<file path="config.mk">
export PLATFORM = asap7
export DESIGN_NAME = seg7_scan_driver_flat
export DESIGN_NICKNAME = d
export VERILOG_FILES = /design/src/rtl/seg7_scan_driver_if.sv /design/src/rtl/seg7_scan_driver.sv /design/src/flat_wrapper.sv
export SDC_FILE = /design/constraint.sdc
export NUM_CORES = 1
export LEC_CHECK = 0
export BUFFER_PORTS_ARGS = -buffer_cell BUFx2_ASAP7_75t_R
export CORE_ASPECT_RATIO = 1.25
export CORE_MARGIN = 2.5
export CORE_UTILIZATION = 25
export CORNER = WC
export CTS_CLUSTER_DIAMETER = 10
export CTS_CLUSTER_SIZE = 25
export DETAILED_ROUTE_END_ITERATION = 8
export HOLD_SLACK_MARGIN = 12.0
export SYNTH_ARGS = -nofsm -noshare
export SYNTH_HDL_FRONTEND = slang
export SYNTH_SLANG_ARGS = --single-unit
</file>
<file path="constraint.sdc">
# times in ps, capacitances in fF
create_clock -name clk -period 490 [get_ports clk]
set_clock_uncertainty 5 [all_clocks]
set_input_delay 49 -clock clk [delete_from_list [all_inputs] [get_ports clk]]
set_output_delay 49 -clock clk [all_outputs]
set_load 2 [all_outputs]
</file>
<file path="src/rtl/seg7_scan_driver_if.sv">
`default_nettype none
// ---------------------------------------------------------------------------
// seg7_scan_driver_if : data/control bundle between a display client and the
// 7-segment scan driver.                                 Revision 1.0
// ---------------------------------------------------------------------------
interface seg7_scan_driver_if #(
  parameter int DIGITS = 4
);
  logic [4*DIGITS-1:0] value;
  logic [DIGITS-1:0]   dp_in;
  logic                load;
  logic                blank_lz;
  logic [DIGITS-1:0]   blink_mask;
  logic [6:0]          seg;
  logic                dp;
  logic [DIGITS-1:0]   an;
  logic                frame_done;

  modport master (
    output value, dp_in, load, blank_lz, blink_mask,
    input  seg, dp, an, frame_done
  );

  modport slave (
    input  value, dp_in, load, blank_lz, blink_mask,
    output seg, dp, an, frame_done
  );
endinterface
`default_nettype wire

</file>
<file path="src/rtl/seg7_scan_driver.sv">
`default_nettype none
// ---------------------------------------------------------------------------
// seg7_scan_driver : time-multiplexed 7-segment driver with frame-boundary
// commit, leading-zero blanking and per-digit blink.      Revision 1.0
// ---------------------------------------------------------------------------
module seg7_scan_driver #(
  parameter int DIGITS       = 4,
  parameter int CLK_DIV      = 50000,
  parameter int BLINK_FRAMES = 64,
  parameter int HEX_MODE     = 0,
  parameter int ACTIVE_LOW   = 1
) (
  input  logic                clk,
  input  logic                rst_n,
  seg7_scan_driver_if.slave   bus
);

  localparam int c_presc_w = (CLK_DIV > 1) ? $clog2(CLK_DIV) : 1;
  localparam int c_idx_w   = (DIGITS > 1) ? $clog2(DIGITS) : 1;
  localparam int c_blink_w = (BLINK_FRAMES > 1) ? $clog2(BLINK_FRAMES) : 1;

  localparam logic [c_presc_w-1:0] c_presc_last = c_presc_w'(CLK_DIV - 1);
  localparam logic [c_idx_w-1:0]   c_idx_last   = c_idx_w'(DIGITS - 1);
  localparam logic [c_blink_w-1:0] c_blink_last = c_blink_w'(BLINK_FRAMES - 1);
  localparam logic                 c_act_low    = (ACTIVE_LOW != 0);
  localparam logic                 c_hex        = (HEX_MODE != 0);
  localparam logic [6:0]           c_seg_off    = c_act_low ? 7'h7F : 7'h00;
  localparam logic [DIGITS-1:0]    c_an_off     = c_act_low ? '1 : '0;
  localparam logic [DIGITS-1:0]    c_an_one     = DIGITS'(1);

  logic [c_presc_w-1:0] r_presc;
  logic [c_idx_w-1:0]   r_idx;
  logic [c_blink_w-1:0] r_blink_cnt;
  logic                 r_phase;
  logic [4*DIGITS-1:0]  r_pend_val;
  logic [DIGITS-1:0]    r_pend_dp;
  logic [4*DIGITS-1:0]  r_shad_val;
  logic [DIGITS-1:0]    r_shad_dp;
  logic [6:0]           r_seg;
  logic                 r_dp;
  logic [DIGITS-1:0]    r_an;
  logic                 r_frame_done;

  logic                 w_tick;
  logic                 w_commit;
  logic [3:0]           w_code;
  logic                 w_zero_run;
  logic [DIGITS-1:0]    w_lz;
  logic                 w_blank;
  logic [6:0]           w_seg_al;
  logic                 w_dp_al;
  logic [DIGITS-1:0]    w_an_al;
  logic [6:0]           w_seg;
  logic                 w_dp;
  logic [DIGITS-1:0]    w_an;

  // Active-low segment patterns {g,f,e,d,c,b,a}
  function automatic logic [6:0] f_decode(input logic [3:0] code);
    case (code)
      4'h0:    f_decode = 7'b1000000;
      4'h1:    f_decode = 7'b1111001;
      4'h2:    f_decode = 7'b0100100;
      4'h3:    f_decode = 7'b0110000;
      4'h4:    f_decode = 7'b0011001;
      4'h5:    f_decode = 7'b0010010;
      4'h6:    f_decode = 7'b0000010;
      4'h7:    f_decode = 7'b1111000;
      4'h8:    f_decode = 7'b0000000;
      4'h9:    f_decode = 7'b0010000;
      4'hA:    f_decode = c_hex ? 7'b0001000 : 7'h7F;
      4'hB:    f_decode = c_hex ? 7'b0000011 : 7'h7F;
      4'hC:    f_decode = c_hex ? 7'b1000110 : 7'h7F;
      4'hD:    f_decode = c_hex ? 7'b0100001 : 7'h7F;
      4'hE:    f_decode = c_hex ? 7'b0000110 : 7'h7F;
      default: f_decode = c_hex ? 7'b0001110 : 7'h7F;
    endcase
  endfunction

  assign w_tick   = (r_presc == c_presc_last);
  assign w_commit = w_tick && (r_idx == c_idx_last);

  always_comb begin
    w_code     = r_shad_val[{r_idx, 2'b00} +: 4];
    w_zero_run = 1'b1;
    w_lz       = '0;
    // Walk from the most significant digit; a digit is blanked while all above it are zero
    for (int i = DIGITS - 1; i > 0; i--) begin
      w_zero_run = w_zero_run & (r_shad_val[4*i +: 4] == 4'h0);
      w_lz[i]    = bus.blank_lz & w_zero_run;
    end
    w_blank  = w_lz[r_idx] | (r_phase & bus.blink_mask[r_idx]);
    w_seg_al = w_blank ? 7'h7F : f_decode(w_code);
    w_dp_al  = w_blank | ~r_shad_dp[r_idx];
    w_an_al  = ~(c_an_one << r_idx);
    w_seg    = c_act_low ? w_seg_al : ~w_seg_al;
    w_dp     = c_act_low ? w_dp_al  : ~w_dp_al;
    w_an     = c_act_low ? w_an_al  : ~w_an_al;
  end

  always_ff @(posedge clk or negedge rst_n) begin
    if (!rst_n) begin
      r_presc      <= '0;
      r_idx        <= '0;
      r_blink_cnt  <= '0;
      r_phase      <= 1'b0;
      r_pend_val   <= '0;
      r_pend_dp    <= '0;
      r_shad_val   <= '0;
      r_shad_dp    <= '0;
      r_seg        <= c_seg_off;
      r_dp         <= c_act_low;
      r_an         <= c_an_off;
      r_frame_done <= 1'b0;
    end else begin
      r_presc <= w_tick ? '0 : r_presc + c_presc_w'(1);
      if (w_tick) begin
        r_idx <= (r_idx == c_idx_last) ? '0 : r_idx + c_idx_w'(1);
      end
      if (bus.load) begin
        r_pend_val <= bus.value;
        r_pend_dp  <= bus.dp_in;
      end
      // A load in the commit cycle lands in pending only; shadow takes the older contents
      if (w_commit) begin
        r_shad_val <= r_pend_val;
        r_shad_dp  <= r_pend_dp;
        if (r_blink_cnt == c_blink_last) begin
          r_blink_cnt <= '0;
          r_phase     <= ~r_phase;
        end else begin
          r_blink_cnt <= r_blink_cnt + c_blink_w'(1);
        end
      end
      r_frame_done <= w_commit;
      r_seg        <= w_seg;
      r_dp         <= w_dp;
      r_an         <= w_an;
    end
  end

  assign bus.seg        = r_seg;
  assign bus.dp         = r_dp;
  assign bus.an         = r_an;
  assign bus.frame_done = r_frame_done;

endmodule
`default_nettype wire

</file>
<file path="src/flat_wrapper.sv">
// flat-port wrapper written by rule: the top's interface ports become plain ports
module seg7_scan_driver_flat 
#(
  parameter int DIGITS       = 4,
  parameter int CLK_DIV      = 50000,
  parameter int BLINK_FRAMES = 64,
  parameter int HEX_MODE     = 0,
  parameter int ACTIVE_LOW   = 1
)
  (clk, rst_n, bus_value, bus_dp_in, bus_load, bus_blank_lz, bus_blink_mask, bus_seg, bus_dp, bus_an, bus_frame_done);
  seg7_scan_driver_if #(.DIGITS(DIGITS)) bus_i ();
  input  logic clk;
  input  logic rst_n;
  input wire logic [$bits(bus_i.value)-1:0] bus_value;
  input wire logic [$bits(bus_i.dp_in)-1:0] bus_dp_in;
  input wire logic [$bits(bus_i.load)-1:0] bus_load;
  input wire logic [$bits(bus_i.blank_lz)-1:0] bus_blank_lz;
  input wire logic [$bits(bus_i.blink_mask)-1:0] bus_blink_mask;
  output wire logic [$bits(bus_i.seg)-1:0] bus_seg;
  output wire logic [$bits(bus_i.dp)-1:0] bus_dp;
  output wire logic [$bits(bus_i.an)-1:0] bus_an;
  output wire logic [$bits(bus_i.frame_done)-1:0] bus_frame_done;
  assign bus_i.value = bus_value;
  assign bus_i.dp_in = bus_dp_in;
  assign bus_i.load = bus_load;
  assign bus_i.blank_lz = bus_blank_lz;
  assign bus_i.blink_mask = bus_blink_mask;
  assign bus_seg = bus_i.seg;
  assign bus_dp = bus_i.dp;
  assign bus_an = bus_i.an;
  assign bus_frame_done = bus_i.frame_done;
  seg7_scan_driver #(.DIGITS(DIGITS), .CLK_DIV(CLK_DIV), .BLINK_FRAMES(BLINK_FRAMES), .HEX_MODE(HEX_MODE), .ACTIVE_LOW(ACTIVE_LOW)) u_core (.clk(clk), .rst_n(rst_n), .bus(bus_i));
endmodule
</file>
==> results.yml, run 1 <==
run_status:
  status: "completed"
power_and_ir_drop:
  power_density_nw_per_um2: 3000
  power_w: 0.000211
  max-vdd-ir-drop_uv: 1040
  power_leakage_nw: 727
synth:
  synth-seq-area-share: 0.533
  synthesis.area_um2: 55.5
  synth.avg_cell_area_um2: 0.165
  synth-main-ff-cell: "DFFASRHQNx1"
  yosysUniqueCellTypes: 32
  synthCells: 337
  synth_warnings: 1
  async_flop_share: 1.00
  ys_ff_latch: 78
floorplan:
  dieArea_um2: 397
  die_width_um: 18.3
  die_h_um: 21.7
  start_util: 0.258
  num_rows: 60
  num_io_pins: 41
  core_um2: 215
detailed_routing:
  wl_per_cell_um: 1.58
  totalWireLength_um: 1010
  drt_iter0_drc: 52
  vias: 3551
  drc: 0
  viasPerCell: 5.58
  drtAntennaViolNets: 0
  dr.pass1.iters: 4
clock_tree:
  cts_buffers: 9
  cts_tree: "built"
  clkSinkCount: 78
  cts-root-buf: "BUFx4"
  clockBufferDepth: 2
  clk_pin_slew_ps: 38
  insertion_delay_ps: 93
  cts_htree_levels: 3
timing:
  max_freq_ghz: 2.09
  whs_ps: 9.73
  setup_viol: 0
  hold_viol: 0
  min_period_ps: 478
  slew_headroom: 0.0433
  drv_slew: 0
  worstMarginPinSlew_ps: 306
  fin_crit_sh: 0.975
  rsz0062_at_grt: "false"
hold_path:
  hold_path_class: "in -> async"
setup_path:
  reg2reg_to: "u_core.r_blink_cnt[4]"
  worst-setup-path-type: "reg -> reg"
  startpoint: "u_core.r_presc[14]"
  rrSetupSlack_ps: 12
  cp_data_arrival_time_ps: 538
  worstSetupStartpointType: "register"
  r2r_start: "u_core.r_presc[14]"
  crit_path_end: "u_core.r_blink_cnt[4]"
  end_kind: "register"
  reg2reg_depth: 6
  worstPathMaxFanout: 3
  required_ps: 550
cells_and_area:
  layout-drive-gt1-share: 0.370
  area_growth_pct: 26.8
  nets: 539
  n_fill_cell: 1010
  antenna_cells: 0
place:
  place_congestion: 0.536
  hpwl_um: 756
  io_buffers: 40
flow_run:
  cap_viol_max_count: 0
grt:
  grt_pass1_vias: 3312
  grt_util_all_layers: 0.0315
  grt_pass1_wl_um: 1640
  grt_overflow: 0
  grt_max_degree: 67
[through the flow]
step	std cells	util	area, um^2	setup WS, ps	setup TNS, ps
5_1_grt	636	0.327	70.3	1.58	0
6_report	636	0.327	70.3	12.0	0
3_5_place_dp	575	0.304	65.4	-5.86	-86.4
4_1_cts	635	0.326	70.3	3.04	0
2_1_floorplan	414	-	58.8	4.49	0
3_3_place_gp	575	0.304	65.4	-1.37	-4.47
[repair_timing]
item / 4_1_cts / 5_1_grt
hold endpoints to repair: 73 / 0
hold buffers: 41 / 0
pin swaps: 2 / 3
setup buffers: 3 / 1
setup endpoints to repair: 23 / 26
resized for setup: 4 / 1
[synthesized netlist by cell type (5+ instances only)]
library cell  number  share of area
OR2x2              6         0.0095
AO211x2            8          0.034
AO21x1            36          0.057
NAND2x1           12          0.019
AOI211x1           6          0.019
INVx1             25          0.020
AND3x1             5         0.0079
OR3x1             11          0.017
DFFASRHQNx1       78           0.53
XOR2x2            12          0.035
OR4x1             10          0.018
NOR2x1            22          0.035
AOI21x1           20          0.042
AND2x2            39          0.062
BUFx2             11          0.014
OAI21x1            7          0.015
[logic make-up (layout without fill, tap and decap cells)]
family                    count (synthesis)  in the layout  share of synthesized area
AOI/OAI and AO/OA                        90             90                      0.197
xor gates and xnor gates                 15             15                     0.0436
buffers and inverters                    41            143                     0.0415
DFF                                      78             78                      0.533
other                                     1             78                   0.000789
and+or+nand+nor                         112            112                      0.183
[placed cells by master, fill, tap and decap left out, types with 3 or more instances in the layout]
cell	netlist	final
OR5x1	4	4
OR2x2	6	6
AOI21x1	20	20
TIEHIx1	1	78
NAND2x1	12	12
AO21x1	36	36
XOR2x2	12	12
AO211x2	8	8
OA211x2	3	3
AOI211x1	6	6
AO22x1	3	3
BUFx2	11	97
OAI21x1	7	7
BUFx4	0	10
OR3x1	11	11
AND3x1	5	5
DFFASRHQNx1	78	78
INVx3	0	4
OR4x1	10	10
NOR2x1	22	22
INVx1	25	25
AND2x2	39	39
[worst max-delay path, cell delays in order, from the launching register on]
cell and delay, ps:
DFFASRHQNx1 102, BUFx3 38, OR4x1 53, OR5x1 67, OR3x1 56, OR5x1 74, XOR2x2 53
[report_power, final]
part,leakage (nW),switching (W),internal [W],total [W]
Combinational,539,0.0000110,0.00000943,0.0000210
Clock,26.0,0.0000518,0.0000377,0.0000895
Sequential,162,0.00000326,0.0000972,0.000101
Total,727,0.0000660,0.000144,0.000211
[cell type report]
| type | count | area (um^2) | area share |
|---|---|---|---|
| inverters | 26 | 1.17 | 0.0166 |
| clock buffers | 11 | 1.20 | 0.0170 |
| multi-input cells | 217 | 23.5 | 0.335 |
| clock inverters | 5 | 0.394 | 0.00560 |
| flip-flops and latches | 78 | 29.6 | 0.420 |
| well taps | 120 | 3.50 | 0.0497 |
| repair buffers | 101 | 7.57 | 0.108 |
| tie cells | 78 | 3.41 | 0.0485 |
[worst min-delay path by stage]
stage	slack, ps	cells after the start	endpoint	startpoint
6_report	10	2	u_core.bus.frame_done	rst_n
5_1_grt	19	4	u_core.r_pend_val[15]	bus_value[15]
4_1_cts	23	4	u_core.r_pend_val[15]	bus_value[15]
3_5_place_dp	79	2	u_core.r_pend_val[13]	bus_value[13]
3_3_place_gp	79	2	u_core.r_pend_val[13]	bus_value[13]
2_1_floorplan	1	0	u_core.bus.an[0]	rst_n
[layer usage]
layer	wire (um)	track usage	vias to the layer above
M4	74	0.0128	36
M1	-	-	1413
M5	35	0.0122	0
M2	420	0.0685	1974
M7	0	0	-
M3	476	0.0605	128
M6	0	0	0
[registers in the layout (all words and copies together), names as in the netlist]
signal / flops
u_core.r_phase: 1
u_core.r_presc: 16
u_core.r_pend_dp: 4
u_core.bus.frame_done: 1
u_core.bus.seg: 7
u_core.r_idx: 2
u_core.bus.dp: 1
u_core.r_pend_val: 16
u_core.bus.an: 4
u_core.r_shad_dp: 4
u_core.r_shad_val: 16
u_core.r_blink_cnt: 6
No activity file was read; power rests on OpenSTA's default activity.
==> run 2: changes to the inputs <==
Settings changed: CORE_UTILIZATION 25 to 41, PLACE_DENSITY set to 0.71.
==> run 2 against run 1 <==
  * Maximum frequency grew 0.34%
  * Sequential share of layout area is 0.64 points higher
  * Sequential power is essentially flat
  * Total power up 1.5%
  * Setup slack improved by 1.6 ps
  * Die area shrank 30%
  * Combinational power barely moved
  * Hold slack better by 19 ps
  * Core utilization rose by 20 points
  * Via count is 1.4% lower
==> results.yml, run 2 (synthesis results as in run 1) <==
run_status:
  status: "completed"
cells_and_area:
  regArea_um2: 29.6
  multi_input_area_um2: 23.5
  n_fill_cell: 669
  instances_no_fill: 603
  nets: 535
  mostFrequentLayoutCell: "BUFx2"
  layout_common_cells: "BUFx2, DFFASRHQNx1, TIEHIx1, AND2x2, AO21x1"
  area_growth_pct: 24.9
  reg.largest.list: "u_core.r_pend_val: 16 flops, u_core.r_presc: 16 flops, u_core.r_shad_val: 16 flops"
  antenna_cells: 0
  layout-drive-gt1-share: 0.361
timing:
  setup_viol: 0
  hold_viol: 0
  min_period_ps: 476
  slew_headroom: 0.205
  drv_slew: 0
  max_freq_ghz: 2.10
  fin_tns_setup_ps: 0
  rsz0062_at_grt: "false"
  setup_ws_ps: 13.7
  fin_crit_sh: 0.972
  worstMarginPinSlew_ps: 254
setup_path:
  crit_chain: "OR4x1, OR5x1, OR3x1, OR5x1, XOR2x2"
  path_delay_family: "simple AND/OR/NAND/NOR gates"
  worstSetupStartpointType: "register"
  worst-setup-path-type: "reg -> reg"
  cp.buffers_inverters: 0
  required_ps: 547
  crit_path_top_delay_cell: "DFFASRHQNx1"
  cp_data_arrival_time_ps: 534
  end_kind: "register"
  crit_top_cell: "OR5x1"
  worstPathMaxFanout: 3
  cpPeakStageDelay_ps: 108
floorplan:
  die_h_um: 18.0
  num_io_pins: 41
  core_um2: 131
  die_width_um: 15.4
  dieArea_um2: 277
  num_rows: 47
  start_util: 0.424
power_and_ir_drop:
  switching_power_w: 0.0000591
  max-vdd-ir-drop_uv: 1180
  p_sw_frac: 0.276
  power_leakage_nw: 720
  clockPowerShare: 0.431
  p_comb_frac: 0.099
  seq_power_share: 0.471
  power_w: 0.000214
  p_int_w: 0.000154
  power_density_nw_per_um2: 3090
detailed_routing:
  viasPerCell: 5.81
  totalWireLength_um: 962
  dr.pass1.iters: 3
  drc: 0
  wl_per_cell_um: 1.60
  vias: 3503
  drt_iter0_drc: 63
  drtAntennaViolNets: 0
clock_tree:
  clockBufferDepth: 2
  cts_resized: 0
  cts-root-buf: "BUFx4"
  clk_pin_slew_ps: 34
  insertion_delay_ps: 92
  cts_buffers: 9
  cts_htree_levels: 3
  clkSinkCount: 78
  cts_setup_buffers: 0
  cts_tree: "built"
hold_path:
  hold_path_class: "in -> reg"
place:
  hpwl_um: 712
  dp.cells: 547
  place_ws_ps: 15.4
  place_congestion: 0.560
  io_buffers: 40
grt:
  grt_pass1_wl_um: 1590
  grt_pass1_vias: 3336
  grt_overflow: 0
  grt_max_degree: 55
  grt_util_all_layers: 0.0431
flow_run:
  cap_viol_max_count: 0
-- run 2: power groups by stage --
stage | combinational [W] | clock (W) | sequential, W
4_1_cts | 0.0000210 | 0.0000936 | 0.000101
3_3_place_gp | 0.0000164 | 0 | 0.000103
5_1_grt | 0.0000227 | 0.0000981 | 0.000101
3_5_place_dp | 0.0000166 | 0 | 0.000104
6_report | 0.0000212 | 0.0000922 | 0.000101
2_1_floorplan | 0.0000102 | 0 | 0.000103
-- run 2: area by class of cell --
class                   instances  share of cell area
clock buffers                  13              0.0231
inverters                      26              0.0166
multi-input cells             217               0.340
flip-flops and latches         78               0.427
well taps                      94              0.0396
tie cells                      78              0.0492
repair buffers                 97               0.105
-- run 2: tightest hold or removal path: cells and delay by family --
kind                   cells  cell delay [ps]
buffers and inverters      3               75
AOI/OAI and AO/OA          1               29
-- run 2: timing repair --
item / in CTS / in global routing
setup endpoints to repair: 0 / 20
endpoints found under the hold margin: 44 / 1
hold buffers: 42 / 1
-- run 2: routing by layer --
layer | routed length [um] | GRT usage
M6 | 0 | 0
M5 | 38 | 0.0203
M3 | 474 | 0.0815
M7 | 0 | 0
M2 | 384 | 0.0955
M4 | 65 | 0.0136
-- run 2: final timing paths --
check / startpoint / end / slack, ps / cells after the start
worst max-delay path: u_core.r_presc[15] / u_core.r_blink_cnt[4] / 14 / 5
worst min-delay path: bus_value[12] / u_core.r_pend_val[12] / 29 / 4
worst max register to register: u_core.r_presc[15] / u_core.r_blink_cnt[4] / 14 / 5
worst min register to register: u_core.r_pend_val[10] / u_core.r_shad_val[10] / 77 / 1
max in group asynchronous: rst_n / u_core.bus.seg[6] / 330 / 4
min in group asynchronous: rst_n / u_core.r_presc[12] / 33 / 4
-- run 2: stage by stage --
step	cell area [um^2]	hold WS [ps]	util
2_1_floorplan	58.8	1.16	-
3_3_place_gp	64.6	66.1	0.493
3_5_place_dp	64.6	66.8	0.493
4_1_cts	69.2	21.2	0.529
5_1_grt	69.3	23.8	0.529
6_report	69.3	28.9	0.529
==> run 3: changes to the inputs <==
Settings changed: PLACE_DENSITY 0.71 to 0.69.
Clock period 490 ps to 445 ps, I/O delays scaled along.
==> run 3 against run 2 <==
  * The run now ends with negative setup slack unresolved
  * Cell area grew 4.5%
  * Core utilization rose by 2.4 points
  * Non-clock buffer count grew 22
  * Total power is 12% higher
  * Largest power group unchanged
==> results.yml, run 3 (synthesis results as in run 1) <==
timing:
  hold_viol: 0
  rsz0062_at_grt: "true"
  max_freq_ghz: 2.14
  worstMarginPinSlew_ps: 254
  min_period_ps: 468
  slew_headroom: 0.206
  whs_ps: 18.8
  fin_crit_sh: 1.05
  drv_slew: 0
  setup_ws_ps: -23.2
  setup_viol: 25
detailed_routing:
  drtAntennaViolNets: 0
  totalWireLength_um: 989
  drt_iter0_drc: 79
  vias: 3641
  drc: 0
  viasPerCell: 5.80
  dr.pass1.iters: 4
  wl_per_cell_um: 1.57
cells_and_area:
  nets: 557
  antenna_cells: 0
  mostFrequentLayoutCell: "BUFx2"
  layout-drive-gt1-share: 0.397
  layout_common_cells: "BUFx2, DFFASRHQNx1, TIEHIx1, AO21x1, INVx1"
  reg.largest.list: "u_core.r_pend_val: 16 flops, u_core.r_presc: 16 flops, u_core.r_shad_val: 16 flops"
  area_growth_pct: 30.6
  instances_no_fill: 628
  finish.utilization: 0.553
clock_tree:
  clkSinkCount: 78
  clockBufferDepth: 2
  cts_tree: "built"
  cts-root-buf: "BUFx4"
  cts_buffers: 9
  cts_htree_levels: 3
  insertion_delay_ps: 92
  clk_pin_slew_ps: 36
floorplan:
  core_um2: 131
  start_util: 0.424
  dieArea_um2: 277
  die_width_um: 15.4
  die_h_um: 18.0
  num_rows: 47
  num_io_pins: 41
grt:
  grt_overflow: 0
  m2_usage: 0.0943
  grt_max_degree: 41
  grt_use_m3: 0.0826
  grt_pass1_vias: 3308
  use_m4: 0.0182
  grt_pass1_wl_um: 1590
  grt_util_all_layers: 0.0433
  grt.busiest_layer: "M2"
flow_run:
  cap_viol_max_count: 0
setup_path:
  cp_data_arrival_time_ps: 526
  crit_chain: "OR4x1, OR5x1, OR4x2, OR3x1, XOR2x2"
  cp.buffers_inverters: 0
  worstPathMaxFanout: 6
  crit_path_top_delay_cell: "DFFASRHQNx1"
  worst-setup-path-type: "reg -> reg"
  end_kind: "register"
  cpPeakStageDelay_ps: 106
  worstSetupStartpointType: "register"
  required_ps: 503
  path_delay_family: "simple AND/OR/NAND/NOR gates"
power_and_ir_drop:
  power_leakage_nw: 809
  power_density_nw_per_um2: 3310
  max-vdd-ir-drop_uv: 1390
place:
  place_congestion: 0.542
  hpwl_um: 706
  io_buffers: 40
  dp.cells: 561
hold_path:
  hold_path_class: "in -> async"
run_status:
  violations: "negative setup slack"
  status: "finished, violations left"
[run 3: final timing paths]
| check | start | end | slack (ps) | cells past startpoint |
|---|---|---|---|---|
| worst min-delay path | rst_n | u_core.bus.an[3] | 19 | 4 |
| min in group clk | bus_dp_in[1] | u_core.r_pend_dp[1] | 23 | 4 |
| max in group asynchronous | rst_n | u_core.r_pend_val[9] | 250 | 5 |
| worst max-delay path | u_core.r_presc[15] | u_core.r_blink_cnt[2] | -23 | 5 |
| worst max register to register | u_core.r_presc[15] | u_core.r_blink_cnt[2] | -23 | 5 |
| worst min register to register | u_core.r_pend_val[12] | u_core.r_shad_val[12] | 76 | 1 |
[run 3: metrics by stage]
stage	cell area, um^2	total power (W)	setup slack (ps)	setup TNS, ps
after floorplan	60.0	0.000125	-36.1	-538
after global placement	66.7	0.000132	-14.1	-242
after detailed placement	66.7	0.000132	-18.8	-318
after CTS	71.9	0.000241	-17.6	-301
after global routing	72.4	0.000249	-30.1	-583
final	72.4	0.000240	-23.2	-350
[run 3: metal layers]
metal  routed length, um  part of all wire
M3                   486              0.49
M4                    80             0.081
M2                   385              0.39
M6                     0                 0
M7                     0                 0
M5                    36             0.036
[run 3: area by class of cell]
cell class | instances | area, um^2
flip-flops and latches | 78 | 29.6
tie cells | 78 | 3.41
clock buffers | 14 | 1.59
fillers | 691 | 58.5
multi-input cells | 217 | 24.6
well taps | 94 | 2.74
inverters | 26 | 1.18
repair buffers | 119 | 9.14
clock inverters | 2 | 0.175
[run 3: what timing repair did]
| action | CTS | global route |
|---|---|---|
| setup buffers | 2 | 4 |
| cloned | 0 | 1 |
| hold buffers | 44 | 0 |
| gates resized for setup | 3 | 6 |
| pin swaps | 8 | 6 |
| hold endpoints to repair | 52 | 0 |
| setup endpoints to repair | 31 | 36 |
[run 3: power by group]
part           internal (W)  switching, W  leakage, nW   total, W
Clock             0.0000514     0.0000538         29.5   0.000105
Sequential         0.000107    0.00000365          162   0.000111
Combinational     0.0000107     0.0000121          618  0.0000235
Total              0.000169     0.0000696          809   0.000240
[run 3: worst reg2reg max path, delay by kind of cell, from the launching register on]
kind,cells,stage delay (ps)
and+or+nand+nor,4,274
DFF,1,106
xor gates and xnor gates,1,55
